## src/rtl/io_pkg.sv

```systemverilog
// Shared constants and types for the memory-mapped I/O responder at 0xC000-0xC007.
// Offsets, base decode value, FSM state encoding and status bit positions live here.
package io_pkg;

  localparam logic [12:0] IO_BASE = 13'h1800;

  localparam logic [2:0] OFS_LED     = 3'd0;
  localparam logic [2:0] OFS_SWITCH  = 3'd1;
  localparam logic [2:0] OFS_TCOUNT  = 3'd2;
  localparam logic [2:0] OFS_TCTRL   = 3'd3;
  localparam logic [2:0] OFS_TCMP    = 3'd4;
  localparam logic [2:0] OFS_KDATA   = 3'd5;
  localparam logic [2:0] OFS_KSTATUS = 3'd6;

  typedef logic [0:0] io_state_t;
  localparam io_state_t ST_IDLE = 1'b0;
  localparam io_state_t ST_ACK  = 1'b1;

  localparam int KS_NOT_EMPTY = 0;
  localparam int KS_FULL      = 1;
  localparam int KS_OVERFLOW  = 2;

  localparam int TC_ENABLE = 0;
  localparam int TC_FLAG   = 1;

endpackage

```

## src/rtl/io_fifo.sv

```systemverilog
// Small synchronous FIFO holding keyboard scan codes for the I/O responder.
// A pop of a non-empty FIFO frees a slot, so a push is accepted when full if it coincides with a pop.
module io_fifo #(
  parameter int FIFO_DEPTH = 4
) (
  input  logic       clk,
  input  logic       rst,
  input  logic       push,
  input  logic       pop,
  input  logic [7:0] wdata,
  output logic [7:0] rdata,
  output logic       full,
  output logic       empty
);

  localparam int AW = (FIFO_DEPTH > 1) ? $clog2(FIFO_DEPTH) : 1;

  logic [7:0]    mem [FIFO_DEPTH];
  logic [AW-1:0] wptr;
  logic [AW-1:0] rptr;
  logic [AW:0]   cnt;
  logic          do_push;
  logic          do_pop;

  assign empty   = (cnt == '0);
  assign full    = (cnt == (AW+1)'(FIFO_DEPTH));
  assign do_pop  = pop & ~empty;
  assign do_push = push & (~full | do_pop);
  assign rdata   = mem[rptr];

  always_ff @(posedge clk) begin
    if (do_push) mem[wptr] <= wdata;
  end

  always_ff @(posedge clk or posedge rst) begin
    if (rst) begin
      wptr <= '0;
      rptr <= '0;
      cnt  <= '0;
    end else begin
      if (do_push) wptr <= (wptr == AW'(FIFO_DEPTH-1)) ? '0 : wptr + 1'b1;
      if (do_pop)  rptr <= (rptr == AW'(FIFO_DEPTH-1)) ? '0 : rptr + 1'b1;
      case ({do_push, do_pop})
        2'b10:   cnt <= cnt + 1'b1;
        2'b01:   cnt <= cnt - 1'b1;
        default: cnt <= cnt;
      endcase
    end
  end

endmodule

```

## src/rtl/io_responder.sv

```systemverilog
// Memory-mapped I/O responder: LEDs, switches, optional timer and key FIFO at 0xC000-0xC007.
// Define IO_TIMER_EN to build the timer; otherwise offsets 2-4 read 0 and irq is tied low.
module io_responder
  import io_pkg::*;
#(
  parameter int FIFO_DEPTH = 4
) (
  input  logic        clk,
  input  logic        rst,
  input  logic        memread,
  input  logic        memwrite,
  input  logic [15:0] adr,
  input  logic [15:0] writedata,
  output logic [15:0] iodata,
  output logic        ioready,
  output logic [15:0] led,
  input  logic [15:0] sw,
  input  logic        key_valid,
  input  logic [7:0]  key_code,
  output logic        irq
);

  io_state_t   state;
  logic        hit;
  logic        access;
  logic        wr_en;
  logic        rd_en;
  logic [2:0]  ofs;
  logic [15:0] sw_meta;
  logic [15:0] sw_sync;
  logic [15:0] rdata;
  logic [15:0] key_status;
  logic [7:0]  key_head;
  logic        key_full;
  logic        key_empty;
  logic        key_pop;
  logic        overflow;
  logic [15:0] timer_count_rd;
  logic [15:0] timer_ctrl_rd;
  logic [15:0] timer_cmp_rd;

  // Accesses arriving while acknowledging are dropped; a simultaneous read+write is a write.
  assign hit     = (adr[15:3] == IO_BASE);
  assign ofs     = adr[2:0];
  assign access  = (memread | memwrite) & hit & (state == ST_IDLE);
  assign wr_en   = access & memwrite;
  assign rd_en   = access & memread & ~memwrite;
  assign ioready = (state == ST_ACK);

  always_ff @(posedge clk or posedge rst) begin
    if (rst)                  state <= ST_IDLE;
    else if (state == ST_ACK) state <= ST_IDLE;
    else if (access)          state <= ST_ACK;
  end

  always_ff @(posedge clk or posedge rst) begin
    if (rst) begin
      sw_meta <= '0;
      sw_sync <= '0;
    end else begin
      sw_meta <= sw;
      sw_sync <= sw_meta;
    end
  end

  always_ff @(posedge clk or posedge rst) begin
    if (rst)                             led <= '0;
    else if (wr_en && ofs == OFS_LED)    led <= writedata;
  end

  assign key_pop = rd_en && (ofs == OFS_KDATA) && !key_empty;

  io_fifo #(.FIFO_DEPTH(FIFO_DEPTH)) u_fifo (
    .clk   (clk),
    .rst   (rst),
    .push  (key_valid),
    .pop   (key_pop),
    .wdata (key_code),
    .rdata (key_head),
    .full  (key_full),
    .empty (key_empty)
  );

  // A dropped push in the same cycle as a software clear keeps the overflow bit set.
  always_ff @(posedge clk or posedge rst) begin
    if (rst)
      overflow <= 1'b0;
    else if (key_valid && key_full && !key_pop)
      overflow <= 1'b1;
    else if (wr_en && ofs == OFS_KSTATUS && writedata[KS_OVERFLOW])
      overflow <= 1'b0;
  end

`ifdef IO_TIMER_EN
  logic [15:0] t_count;
  logic [15:0] t_cmp;
  logic        t_en;
  logic        t_flag;
  logic        t_match;

  assign t_match = t_en && (t_count == t_cmp);

  // Writing the compare value restarts the count; a match set beats a software clear.
  always_ff @(posedge clk or posedge rst) begin
    if (rst) begin
      t_count <= '0;
      t_cmp   <= '0;
      t_en    <= 1'b0;
      t_flag  <= 1'b0;
    end else begin
      if (wr_en && ofs == OFS_TCMP) begin
        t_cmp   <= writedata;
        t_count <= '0;
      end else if (t_en) begin
        t_count <= t_match ? '0 : t_count + 1'b1;
      end
      if (wr_en && ofs == OFS_TCTRL) t_en <= writedata[TC_ENABLE];
      if (t_match)
        t_flag <= 1'b1;
      else if (wr_en && ofs == OFS_TCTRL && writedata[TC_FLAG])
        t_flag <= 1'b0;
    end
  end

  assign irq            = t_flag;
  assign timer_count_rd = t_count;
  assign timer_cmp_rd   = t_cmp;
  assign timer_ctrl_rd  = {14'h0000, t_flag, t_en};
`else
  assign irq            = 1'b0;
  assign timer_count_rd = '0;
  assign timer_cmp_rd   = '0;
  assign timer_ctrl_rd  = '0;
`endif

  always_comb begin
    key_status               = '0;
    key_status[KS_NOT_EMPTY] = ~key_empty;
    key_status[KS_FULL]      = key_full;
    key_status[KS_OVERFLOW]  = overflow;
  end

  always_comb begin
    rdata = '0;
    case (ofs)
      OFS_LED:     rdata = led;
      OFS_SWITCH:  rdata = sw_sync;
      OFS_TCOUNT:  rdata = timer_count_rd;
      OFS_TCTRL:   rdata = timer_ctrl_rd;
      OFS_TCMP:    rdata = timer_cmp_rd;
      OFS_KDATA:   rdata = key_empty ? 16'h0000 : {8'h00, key_head};
      OFS_KSTATUS: rdata = key_status;
      default:     rdata = '0;
    endcase
  end

  always_ff @(posedge clk or posedge rst) begin
    if (rst)        iodata <= '0;
    else if (rd_en) iodata <= rdata;
  end

endmodule

```

## config.mk

```make
export PLATFORM = asap7
export DESIGN_NAME = io_responder
export DESIGN_NICKNAME = d
export VERILOG_FILES = /design/src/rtl/io_pkg.sv /design/src/rtl/io_fifo.sv /design/src/rtl/io_responder.sv
export SDC_FILE = /design/constraint.sdc
export NUM_CORES = 1
export LEC_CHECK = 0
export ABC_CLOCK_PERIOD_IN_PS = 710
export BUFFER_PORTS_ARGS = -buffer_cell BUFx2_ASAP7_75t_R
export CAP_MARGIN = 30
export CORE_UTILIZATION = 45
export CORNER = BC
export CTS_CLUSTER_SIZE = 14
export DETAILED_ROUTE_END_ITERATION = 16
export PLACE_DENSITY = 0.68
export SETUP_SLACK_MARGIN = 20.0
export SLEW_MARGIN = 20
export SYNTH_ARGS = -nofsm -noshare
export SYNTH_HDL_FRONTEND = slang
export SYNTH_HIERARCHICAL = 1
export SYNTH_MINIMUM_KEEP_SIZE = 0
export SYNTH_SLANG_ARGS = --single-unit
```

## constraint.sdc

```tcl
# times in ps, capacitances in fF
create_clock -name clk -period 710 [get_ports clk]
set_clock_uncertainty 15 [all_clocks]
set_input_delay 71 -clock clk [delete_from_list [all_inputs] [get_ports clk]]
set_output_delay 71 -clock clk [all_outputs]
set_load 2 [all_outputs]
```

* Word level (Yosys, flattened, before mapping) *
Memories as Yosys holds them, arrays and structs flattened.
Index checks and enable logic that the tools add are counted.

storage, ports and cells
  register bits after elaboration = 73
  RAM bits = 32
  input port bits = 61
  output and inout bits = 34
  logic and storage cells = 60
  memories = 1

memories
  name        depth  bits a word  read ports  clocked after memory_dff  wr ports  line           source
  u_fifo.mem  4      8            1           0                         1         io_fifo.sv:18  logic [7:0] mem [FIFO_DEPTH];

cells by class
  add/sub/neg operators = 4
  equal/unequal tests = 9
  mux-type cells = 11
  bitwise gates (word level) = 13
  reduce and logical (&&, ||, !) cells = 13

operators with widths
  kind                                              number
  one-hot mux 16 bit (4 select lines)               1
  == test 13 bit, second input constant             1
  == test 3 bit, second input constant              3
  two-way mux 8 bit                                 1
  bitwise AND 1 bit                                 7
  logical AND 1 bit                                 7
  == test 2 bit, second input constant              3
  logical NOT 3 bit                                 2
  two-way mux 1 bit                                 6
  one-hot mux 3 bit (2 select lines)                1
  adder 2 x 1 -> 2 bit, second input constant       2
  two-way mux 2 bit                                 2
  inverter 1 bit                                    4
  nonzero test 2 bit                                2
  adder 3 x 1 -> 3 bit, second input constant       1
  == test 3 x 1 -> 1 bit, second input constant     1
  subtractor 3 x 1 -> 3 bit, second input constant  1
  == test 2 x 1 -> 1 bit, second input constant     1
  logical NOT 1 bit                                 2
  OR 1 bit                                          2

* Depth between registers and ports, before layout *
Gate-level depths: netlist of the first run.

  depth in word-level cells = 12
  gate-level depth with buffers = 12
  depth with buffers taken out = 8

* Hierarchy *
The synthesis of the first run kept the hierarchy.

modules (own cells, without submodules)
  module        times used  cells each  area each (um^2)  sequential area each (um^2)
  io_responder  1           271         42.894            25.019
  io_fifo       1           219         28.606            11.985

* Least setup slack after synthesis of the first run *
OpenSTA, ideal clock, no wires.

  path kind = input -> register
  start point = input port adr[13]
  end point = memory u_fifo.mem[3][0]
  setup time = 15.0 ps
  arrival = 301.1 ps
  required time = 680.0 ps
  path slack = 378.8 ps
  cell stages on the path = 12
  buffers on the path = 4
  cell sequence = OR4x1 > OR5x1 > BUFx3 > OR3x1 > INVx1 > BUFx6f > OR2x2 > OA211x2 > BUFx6f > BUFx12f > AND3x1 > AO21x2

between the ends
  word-level cells in the longest chain between the ends = 12

ends and longest elaborated chain
  element                                  line                source
  start, declared                          io_responder.sv:12  input logic [15:0] adr,
  == test 13 bit                           io_responder.sv:43  assign hit = (adr[15:3] == IO_BASE);
  bitwise AND 1 bit (2 in series)          io_responder.sv:45  assign access = (memread | memwrite) & hit & (state == ST_IDLE);
  bitwise AND 1 bit (2 in series)          io_responder.sv:47  assign rd_en = access & memread & ~memwrite;
  logical AND 1 bit (2 in series)          io_responder.sv:71  assign key_pop = rd_en && (ofs == OFS_KDATA) && !key_empty;
  named net key_pop                        io_responder.sv:36  logic key_pop;
  bitwise AND 1 bit                        io_fifo.sv:27       assign do_pop = pop & ~empty;
  OR 1 bit                                 io_fifo.sv:28       assign do_push = push & (~full | do_pop);
  bitwise AND 1 bit                        io_fifo.sv:28
  two-way mux 1 bit                        io_fifo.sv:32       if (do_push) mem[wptr] <= wdata;
  two-way mux 1 bit (implied by the code)  io_fifo.sv:32
  end, declared                            io_fifo.sv:18

The timed path passes the listed nets, and every way through them passes these cells.

* Final worst setup path of the first run *
  start point = input port adr[13]
  end point = memory u_fifo.mem[1][5]

Same word-level chain as after synthesis.

==> results.yml, run 1 <==
power_and_ir_drop:
  powerDensity_nw_per_um2: 7391
  irDropWorstVdd_v: 0.002479
  p_sw_mw: 0.1989
  internal-power_mw: 0.4294
  switching_share: 0.3165
  seqPwrFrac: 0.468
  combPwrFrac: 0.297
  power_frac_clock: 0.235
  power.leakage_nw: 44.80
  total_power_mw: 0.6283
cells_and_area:
  drive_above_1_share: 0.3389
  area_growth_pct: 18.90
  nNetsFinal: 714
  finalInstanceArea_um2: 85.02
  final_cells: 750
  post-route-util: 0.5464
  diodes: 0
worst_setup_path:
  r2r_end: "u_fifo/mem[1][5]$_DFFE_PP_"
  critPathBufInv: 2
  r2r_slack_ps: 359
  endpoint_kind: "flop"
  crit_end: "u_fifo/mem[1][5]$_DFFE_PP_"
  arrival_ps: 400
  required_ps: 743
  path_delay_family: "simple AND/OR/NAND/NOR gates"
  startpoint: "adr[13]"
  critPathKind: "input port to flop"
  worstPathCellList: "BUFx2 -> OR4x1 -> OR5x1 -> OR3x1 -> INVx1 -> OR2x2 -> OA211x2 -> NAND2x2 -> AO21x2"
  start_kind: "input port"
  critPathMaxStageDelay_ps: 96
  cp.depth: 9
  cpMaxStageDelayCell: "OR5x1"
  worstRegToRegCells: 8
  r2r_start: "ioready$_DFF_PP0_"
  path_max_fanout: 20
sta:
  rsz0062_at_grt: "false"
  final_max_slew_viol_count: 0
  finalCritPeriodShare: 0.5178
  fin_ws_ps: 342.4
  clock.fmax_ghz: 2.720
  setup_viol: 0
  hold-worst-slack_ps: 2.135
  hold_violations: 0
  final.setup.tns_ps: 0
  fin_crit_ps: 367.6
  worst_pin_slew_ps: 172.2
  relSlewSlack: 0.4620
die:
  die_width_um: 14.61
  start_util: 0.4595
  rows: 46
  die_h_um: 14.61
  core_um2: 155.6
  dieArea_um2: 213.3
  pin_count: 95
synth:
  ys_types: 40
  synthTopCellsByArea: "DFFASRHQNx1 (39%), DFFHQNx1 (13%), OA21x2 (8.3%)"
  synth_area_leader_cell: "DFFASRHQNx1"
  synth_flop_cell: "DFFASRHQNx1"
  syn_area_per_cell_um2: 0.1459
  postSynthCellCount: 490
  seq_area_frac_synth: 0.5175
  synth_common_cells: "INVx1 (92), DFFASRHQNx1 (73), OA21x2 (58)"
  synth-seq-cells: 105
  synth.top_cell.area_share: 0.3870
  synth.most_common_cell: "INVx1"
  async_flop_share: 0.6952
  syn-cell-area_um2: 71.50
  yosys_warnings: 33
detailed_routing:
  antenna_left: 0
  route.detailed.drc: 0
  wl_mm: 1.417
  dr.pass1.iters: 4
  post_drt_via_cell_ratio: 6.547
  first_iter_violations: 130
  routedWlPerCell_um: 1.889
  dr_total_vias: 4910
grt:
  grt_max_degree: 67
  grt_pass1_vias: 4530
  grt_use_total: 0.08176
  grt_pass1_wl_mm: 2.216
  gr-total-overflow: 0
clock_tree:
  cts_tree: "built"
  hold_buffers: 0
  post_cts_resized: 0
  cts.sinks: 105
  post-cts-setup-buffer-count: 0
  cts-htree-levels: 3
  cts_root_buf: "BUFx4"
  cts_buffers: 9
  cts_max_path_buffers: 2
  clk_pin_slew_worst_paths_ps: 24
  clkLatencyLatePin_ps: 51
place:
  dp_slack_ps: 297.6
  dpl-instance-area_um2: 81.14
  dp_cells: 717
  routabilityCongestion: 0.5316
  dpl.hpwl_mm: 1.049
  io_buffers: 93
run:
  drv_cap: 0
worst_hold_path:
  hp-class: "input port to flop"
status:
  status: "finished clean"
==> worst min-delay path by stage <==
stage	cells past startpoint	to	from
2_1_floorplan	1	sw_sync[0]$_DFF_PP0_	sw_meta[0]$_DFF_PP0_
3_3_place_gp	1	sw_sync[8]$_DFF_PP0_	sw_meta[8]$_DFF_PP0_
3_5_place_dp	1	sw_sync[9]$_DFF_PP0_	sw_meta[9]$_DFF_PP0_
4_1_cts	1	sw_meta[15]$_DFF_PP0_	sw[15]
5_1_grt	1	sw_meta[11]$_DFF_PP0_	sw[11]
6_report	1	sw_meta[11]$_DFF_PP0_	sw[11]
==> final cells by class <==
| cell class | count | area [um^2] |
|---|---|---|
| Fill cell | 803 | 70.58 |
| Clock buffer | 12 | 1.823 |
| Multi-Input combinational cell | 258 | 26.93 |
| Tie cell | 74 | 3.237 |
| Sequential cell | 105 | 37.00 |
| Timing Repair Buffer | 112 | 8.923 |
| Tap cell | 92 | 2.683 |
| Inverter | 93 | 4.097 |
| Clock inverter | 4 | 0.3208 |
==> sequential cells by signal, indices dropped and copies added, names as in the netlist <==
| signal | cells |
|---|---|
| u_fifo/rptr | 2 |
| led | 16 |
| iodata | 16 |
| u_fifo/wptr | 2 |
| overflow | 1 |
| sw_sync | 16 |
| ioready | 1 |
| sw_meta | 16 |
| u_fifo/mem | 32 |
| u_fifo/cnt | 3 |
==> layer usage <==
layer	global-route usage	up-vias	wire length, um
M7	0	-	0
M6	0	0	0
M5	0.03254	0	63
M4	0.02337	61	120
M3	0.1580	288	682
M2	0.1877	2693	550
M1	-	1868	-
==> power by group through the flow <==
stage / clock [mW] / sequential, mW / combinational [mW]
finish: 0.148 / 0.294 / 0.186
floorplan: 0 / 0.287 / 0.185
detailed placement: 0 / 0.301 / 0.182
global route: 0.154 / 0.297 / 0.194
global placement: 0 / 0.301 / 0.179
CTS: 0.149 / 0.295 / 0.183
==> layout by cell type (no fill, tap or decap), drive strengths merged <==
| master | n |
|---|---|
| AND2 | 5 |
| AND3 | 23 |
| AND4 | 4 |
| AND5 | 2 |
| AO21 | 25 |
| AO211 | 1 |
| AO22 | 1 |
| AO221 | 5 |
| AO222 | 1 |
| AO32 | 2 |
| AOI221 | 1 |
| BUF | 124 |
| DFFASRHQN | 73 |
| DFFHQN | 32 |
| INV | 97 |
| NAND2 | 39 |
| NOR2 | 11 |
| NOR3 | 2 |
| OA21 | 58 |
| OA211 | 9 |
| OAI21 | 19 |
| OAI22 | 8 |
| OR2 | 2 |
| OR3 | 8 |
| OR4 | 23 |
| OR5 | 4 |
| TIEHI | 73 |
| TIELO | 1 |
| XNOR2 | 4 |
| XOR2 | 1 |
==> cells by family (layout without fill, tap and decap cells) <==
| logic type | Yosys count | count (layout) | synth area share |
|---|---|---|---|
| AOI/OAI and AO/OA | 130 | 130 | 0.2011 |
| buffers and inverters | 124 | 221 | 0.1040 |
| and+or+nand+nor | 123 | 123 | 0.1642 |
| DFF | 105 | 105 | 0.5175 |
| xor gates and xnor gates | 5 | 5 | 0.01142 |
| other | 3 | 74 | 0.001835 |
Power figures use the tool's default switching activity.
==> inputs of run 2 (changes only) <==
--- a/config.mk
+++ b/config.mk
@@ -5,14 +5,15 @@
 export SDC_FILE = /design/constraint.sdc
 export NUM_CORES = 1
 export LEC_CHECK = 0
-export ABC_CLOCK_PERIOD_IN_PS = 710
+export ABC_AREA = 1
+export ABC_CLOCK_PERIOD_IN_PS = 340
 export BUFFER_PORTS_ARGS = -buffer_cell BUFx2_ASAP7_75t_R
 export CAP_MARGIN = 30
 export CORE_UTILIZATION = 45
 export CORNER = BC
 export CTS_CLUSTER_SIZE = 14
 export DETAILED_ROUTE_END_ITERATION = 16
-export PLACE_DENSITY = 0.68
+export PLACE_DENSITY = 0.67
 export SETUP_SLACK_MARGIN = 20.0
 export SLEW_MARGIN = 20
 export SYNTH_ARGS = -nofsm -noshare
==> constraint.sdc (replaced) <==
# times in ps, capacitances in fF
create_clock -name clk -period 340 [get_ports clk]
set_clock_uncertainty 15 [all_clocks]
set_input_delay 34 -clock clk [delete_from_list [all_inputs] [get_ports clk]]
set_output_delay 34 -clock clk [all_outputs]
set_load 2 [all_outputs]
==> results.yml, run 2 <==
status:
  status: "finished clean"
synth:
  ys_types: 35
  synth.top_cell.area_share: 0.3648
  async_flop_share: 0.6952
  syn-cell-area_um2: 75.86
  postSynthCellCount: 502
  syn_area_per_cell_um2: 0.1511
  synth_flop_cell: "DFFASRHQNx1"
  seq_area_frac_synth: 0.4878
  synth_common_cells: "DFFASRHQNx1 (73), INVx1 (62), NOR2x1 (55)"
  synthTopCellsByArea: "DFFASRHQNx1 (36%), DFFHQNx1 (12%), AOI21x1 (7.1%)"
  synth-seq-cells: 105
  yosys_warnings: 33
  synth_area_leader_cell: "DFFASRHQNx1"
  synth.most_common_cell: "DFFASRHQNx1"
cells_and_area:
  multi_input_area_um2: 32.73
  drive_above_1_share: 0.3931
  area_growth_pct: 27.96
  final_cell_mix: "BUFx2 (209), DFFASRHQNx1 (73), TIEHIx1 (73)"
  diodes: 0
  fillers: 837
  final_common_cell: "BUFx2"
  largest_reg_flops: 32
  top_register: "u_fifo/mem"
  regArea_um2: 37.00
  nNetsFinal: 837
detailed_routing:
  dr.max_layer_used: "M5"
  antenna_left: 0
  post_drt_via_cell_ratio: 5.898
  wl_mm: 1.467
  dr.pass1.iters: 3
  route.detailed.drc: 0
  first_iter_violations: 91
  wl_m2_um: 551
  dr_total_vias: 5161
  dr_wl_m4_um: 113
  routedWlPerCell_um: 1.677
  wl_m3_um: 744
die:
  die_width_um: 14.98
  core_um2: 163.8
  rows: 47
  pin_count: 95
  start_util: 0.4632
  dieArea_um2: 224.5
  die_h_um: 14.98
grt:
  grt_pass1_vias: 5170
  grt_max_degree: 67
  grt_pass1_wl_mm: 2.399
  gr-total-overflow: 0
  grt_use_total: 0.08240
place:
  dpl.hpwl_mm: 1.039
  routabilityCongestion: 0.5188
  io_buffers: 93
power_and_ir_drop:
  power.leakage_nw: 50.35
  internal-power_mw: 0.8357
  power_frac_clock: 0.215
  irDropWorstVdd_v: 0.004175
  combPwrFrac: 0.299
  switching_share: 0.3363
  powerDensity_nw_per_um2: 12970
  seqPwrFrac: 0.487
  p_sw_mw: 0.4234
sta:
  fin_crit_ps: 309.4
  worst_pin_slew_ps: 136.3
  final_max_slew_viol_count: 0
  final.setup.tns_ps: 0
  clock.fmax_ghz: 3.232
  hold-worst-slack_ps: 2.687
  setup_viol: 0
  finalCritPeriodShare: 0.9101
  hold_violations: 0
  rsz0062_at_grt: "false"
  relSlewSlack: 0.5741
clock_tree:
  post_cts_resized: 0
  cts-htree-levels: 3
  cts.sinks: 105
  cts_root_buf: "BUFx4"
  cts_max_path_buffers: 2
  clkLatencyLatePin_ps: 50
  cts_buffers: 9
  clk_pin_slew_worst_paths_ps: 22
  cts_tree: "built"
worst_hold_path:
  hp-class: "input port to flop"
  hold_start: "sw[15]"
  min_delay_worst_endpoint: "sw_meta[15]$_DFF_PP0_"
  min_path_cells: 4
worst_setup_path:
  critPathKind: "flop to flop"
  required_ps: 368
  worstPathCellList: "NAND2x2 -> NOR2x1 -> INVx1 -> AND4x1 -> AND3x1 -> INVx1 -> AOI21x1 -> NAND2x2 -> NAND2x1 -> OA21x2"
  r2r_start: "u_fifo/cnt[0]$_DFFE_PP0P_"
  arrival_ps: 337
  worstRegToRegCells: 10
  path_delay_family: "simple AND/OR/NAND/NOR gates"
  critPathBufInv: 2
  cpMaxStageDelayCell: "DFFASRHQNx1"
  start_kind: "flop"
  endpoint_kind: "flop"
  critPathMaxStageDelay_ps: 60
  path_max_fanout: 16
  r2r_slack_ps: 31
  r2r_end: "u_fifo/mem[3][5]$_DFFE_PP_"
run:
  drv_cap: 0
-- run 2: cell types whose count changed after synthesis, sizes merged, moves of 8 or more --
cell   change
NOR2      +59
AOI21     +46
OA21      -42
INV       -22
NOR3      +22
AND3      -20
OR4       -16
NAND2     +15
OAI21     -15
AND2      +12
OA211      -9
AO21       +8
BUF        -8
OR3        -8
-- run 2: power by group through the flow --
stage | Combinational, mW | Sequential (mW) | Clock (mW)
2_1_floorplan | 0.316 | 0.616 | 0
3_3_place_gp | 0.337 | 0.625 | 0
3_5_place_dp | 0.345 | 0.627 | 0
4_1_cts | 0.373 | 0.613 | 0.273
5_1_grt | 0.393 | 0.619 | 0.285
6_report | 0.376 | 0.613 | 0.271
-- run 2: cell families (layout without fill, tap and decap cells) --
kind of cell              Yosys count  in the layout  share of synthesized area
and+or+nand+nor                   185            185                     0.2633
AOI/OAI and AO/OA                 110            110                     0.1576
DFF                               105            105                     0.4878
buffers and inverters              94            302                    0.07899
xor gates and xnor gates            5              5                    0.01057
other                               3             74                   0.001730
-- run 2: worst reg2reg max path: cells and delay by family, from the launching register on --
| family | cells | stage delay (ps) |
|---|---|---|
| simple gates | 6 | 147 |
| flops | 1 | 60 |
| compound gates | 2 | 54 |
| buf+inv | 2 | 27 |
-- run 2: how the worst max path moves through the flow --
stage / startpoint / end / slack (ps) / depth (start not counted)
global route: u_fifo/cnt[0]$_DFFE_PP0P_ / u_fifo/mem[3][5]$_DFFE_PP_ / 23 / 10
CTS: u_fifo/cnt[0]$_DFFE_PP0P_ / u_fifo/mem[1][5]$_DFFE_PP_ / 30 / 10
finish: u_fifo/cnt[0]$_DFFE_PP0P_ / u_fifo/mem[3][5]$_DFFE_PP_ / 31 / 10
floorplan: u_fifo/cnt[0]$_DFFE_PP0P_ / u_fifo/mem[1][7]$_DFFE_PP_ / 20 / 12
detailed placement: u_fifo/cnt[0]$_DFFE_PP0P_ / u_fifo/mem[1][6]$_DFFE_PP_ / 29 / 10
global placement: u_fifo/cnt[0]$_DFFE_PP0P_ / u_fifo/mem[1][0]$_DFFE_PP_ / 38 / 10
-- run 2: final cells by class --
| cell class | count | share of cell area |
|---|---|---|
| Clock buffer | 11 | 0.01472 |
| Clock inverter | 5 | 0.003905 |
| Inverter | 71 | 0.03409 |
| Multi-Input combinational cell | 300 | 0.3372 |
| Sequential cell | 105 | 0.3812 |
| Tap cell | 94 | 0.02824 |
| Tie cell | 74 | 0.03334 |
| Timing Repair Buffer | 215 | 0.1673 |
-- run 2: what timing repair did --
action / in CTS / in global routing
hold buffers: 111 / 4
setup buffers: 0 / 0
hold endpoints to repair: 74 / 6
endpoints found under the setup margin: 0 / 4
-- run 2: routing by layer --
metal  vias to the layer above  track usage
M3                         253       0.1683
M7                           -            0
M2                        2794       0.1811
M5                           0      0.02963
M1                        2059            -
M4                          55      0.02324
M6                           0            0
-- run 2: per-stage QoR --
stage | area [um^2] | setup slack (ps) | std cells | utilization | power, mW
after floorplan | 78.97 | 20.30 | 573 | - | 0.9322
after CTS | 96.14 | 29.86 | 869 | 0.5870 | 1.260
after detailed placement | 86.24 | 28.78 | 742 | 0.5266 | 0.9722
after global routing | 97.07 | 23.27 | 875 | 0.5927 | 1.297
after global placement | 86.24 | 38.43 | 742 | 0.5266 | 0.9627
final | 97.07 | 30.58 | 875 | 0.5927 | 1.259
==> inputs of run 3 (changes only) <==
--- a/config.mk
+++ b/config.mk
@@ -14,6 +14,7 @@
 export CTS_CLUSTER_SIZE = 14
 export DETAILED_ROUTE_END_ITERATION = 16
 export PLACE_DENSITY = 0.67
+export REMOVE_ABC_BUFFERS = 1
 export SETUP_SLACK_MARGIN = 20.0
 export SLEW_MARGIN = 20
 export SYNTH_ARGS = -nofsm -noshare
==> results.yml, run 3 (synthesis results as in run 2) <==
status:
  status: "finished clean"
sta:
  setup_viol: 0
  fin_crit_ps: 304.2
  final.setup.tns_ps: 0
  hold_violations: 0
  clock.fmax_ghz: 3.287
  finalCritPeriodShare: 0.8948
  final_max_slew_viol_count: 0
  worst_pin_slew_ps: 139.6
  rsz0062_at_grt: "false"
  relSlewSlack: 0.5636
clock_tree:
  cts_tree: "built"
  cts_max_path_buffers: 2
  clk_pin_slew_worst_paths_ps: 21
  cts_root_buf: "BUFx4"
  clkLatencyLatePin_ps: 49
  cts-htree-levels: 3
  cts_buffers: 9
  cts.sinks: 105
  post-cts-setup-buffer-count: 0
detailed_routing:
  dr.pass1.iters: 3
  wl_m3_um: 748
  post_drt_via_cell_ratio: 6.003
  wl_mm: 1.466
  routedWlPerCell_um: 1.674
  wl_m2_um: 541
  dr_wl_m4_um: 118
  first_iter_violations: 116
  dr_total_vias: 5259
  route.detailed.drc: 0
  antenna_left: 0
cells_and_area:
  multi_input_area_um2: 32.73
  area_growth_pct: 27.79
  top_register: "u_fifo/mem"
  final_cell_mix: "BUFx2 (210), DFFASRHQNx1 (73), TIEHIx1 (73)"
  regArea_um2: 37.00
  final_common_cell: "BUFx2"
  nNetsFinal: 838
  largest_reg_flops: 32
  drive_above_1_share: 0.3939
  diodes: 0
  fillers: 847
worst_setup_path:
  r2r_slack_ps: 36
  critPathMaxStageDelay_ps: 59
  path_max_fanout: 16
  critPathKind: "flop to flop"
  path_delay_family: "simple AND/OR/NAND/NOR gates"
  cpMaxStageDelayCell: "DFFASRHQNx1"
  worstPathCellList: "NAND2x2 -> NOR2x1 -> INVx1 -> AND4x1 -> AND3x1 -> INVx1 -> AOI21x1 -> NAND2x2 -> NAND2x1 -> OA21x2"
  critPathBufInv: 2
  required_ps: 366
  worstRegToRegCells: 10
  r2r_start: "u_fifo/cnt[0]$_DFFE_PP0P_"
  start_kind: "flop"
  arrival_ps: 330
  endpoint_kind: "flop"
  r2r_end: "u_fifo/mem[3][6]$_DFFE_PP_"
grt:
  grt_use_total: 0.08296
  grt_pass1_vias: 5211
  gr-total-overflow: 0
  grt_pass1_wl_mm: 2.428
  grt_max_degree: 67
place:
  dpl.hpwl_um: 996.2
  io_buffers: 93
  routabilityCongestion: 0.5326
die:
  pin_count: 95
  dieArea_um2: 224.5
  die_h_um: 14.98
  start_util: 0.4632
  die_width_um: 14.98
  rows: 47
  core_um2: 163.8
worst_hold_path:
  hp-class: "input port to async pin"
power_and_ir_drop:
  power.leakage_nw: 50.16
  irDropWorstVdd_v: 0.004050
  total_power_mw: 1.237
  powerDensity_nw_per_um2: 12760
run:
  drv_cap: 0
## run 3: cell count changes in the layout (fill, tap and decap cells not counted), sizes merged
| cell | change |
|---|---|
| BUF | +2 |
| INV | -1 |
## run 3: per-layer routing
layer / up-vias / GRT usage / share of wire
M1: 2061 / - / -
M2: 2862 / 0.1864 / 0.37
M3: 276 / 0.1687 / 0.51
M4: 60 / 0.02132 / 0.080
M5: 0 / 0.02854 / 0.039
M6: 0 / 0 / 0
M7: - / 0 / 0
## run 3: area by class of cell
class,count,share of cell area
Multi-Input combinational cell,300,0.3376
Timing Repair Buffer,216,0.1683
Sequential cell,105,0.3817
Clock inverter,4,0.003309
Tie cell,74,0.03339
Clock buffer,12,0.01324
Tap cell,94,0.02827
Inverter,71,0.03414
## run 3: power by group
group | switching [mW] | internal (mW)
clock network | 0.154 | 0.0961
logic | 0.193 | 0.183
registers | 0.0731 | 0.539
total | 0.420 | 0.818
## run 3: how the worst max path moves through the flow
stage / start / to / depth (start not counted)
after floorplan: u_fifo/cnt[0]$_DFFE_PP0P_ / u_fifo/mem[0][0]$_DFFE_PP_ / 10
after detailed placement: u_fifo/cnt[0]$_DFFE_PP0P_ / u_fifo/mem[1][3]$_DFFE_PP_ / 10
after global placement: u_fifo/cnt[0]$_DFFE_PP0P_ / u_fifo/mem[1][7]$_DFFE_PP_ / 10
final: u_fifo/cnt[0]$_DFFE_PP0P_ / u_fifo/mem[3][6]$_DFFE_PP_ / 10
after CTS: u_fifo/cnt[0]$_DFFE_PP0P_ / u_fifo/mem[1][0]$_DFFE_PP_ / 10
after global routing: u_fifo/cnt[0]$_DFFE_PP0P_ / u_fifo/mem[1][7]$_DFFE_PP_ / 10
## run 3: what timing repair did
action | CTS | global route
hold buffers | 111 | 5
endpoints found under the setup margin | 0 | 7
resized for setup | 0 | 0
hold endpoints to repair | 74 | 11
## run 3: worst register-to-register path, stage delays in order, from the launching register on
cell and delay [ps]:
DFFASRHQNx1 59, NAND2x2 27, NOR2x1 11, INVx1 12, AND4x1 26, AND3x1 26, INVx1 15, AOI21x1 37
NAND2x2 30, NAND2x1 21, OA21x2 17
## run 3: through the flow
stage	utilization	setup WS [ps]	std cells	instance area [um^2]	hold slack, ps
final	0.5919	35.78	876	96.94	2.996
after global placement	0.5266	38.86	742	86.24	15.93
after detailed placement	0.5266	31.83	742	86.24	16.05
after floorplan	-	14.17	550	76.27	9.028
after global routing	0.5919	25.90	876	96.94	0.06292
after CTS	0.5858	32.51	869	95.94	0.3222
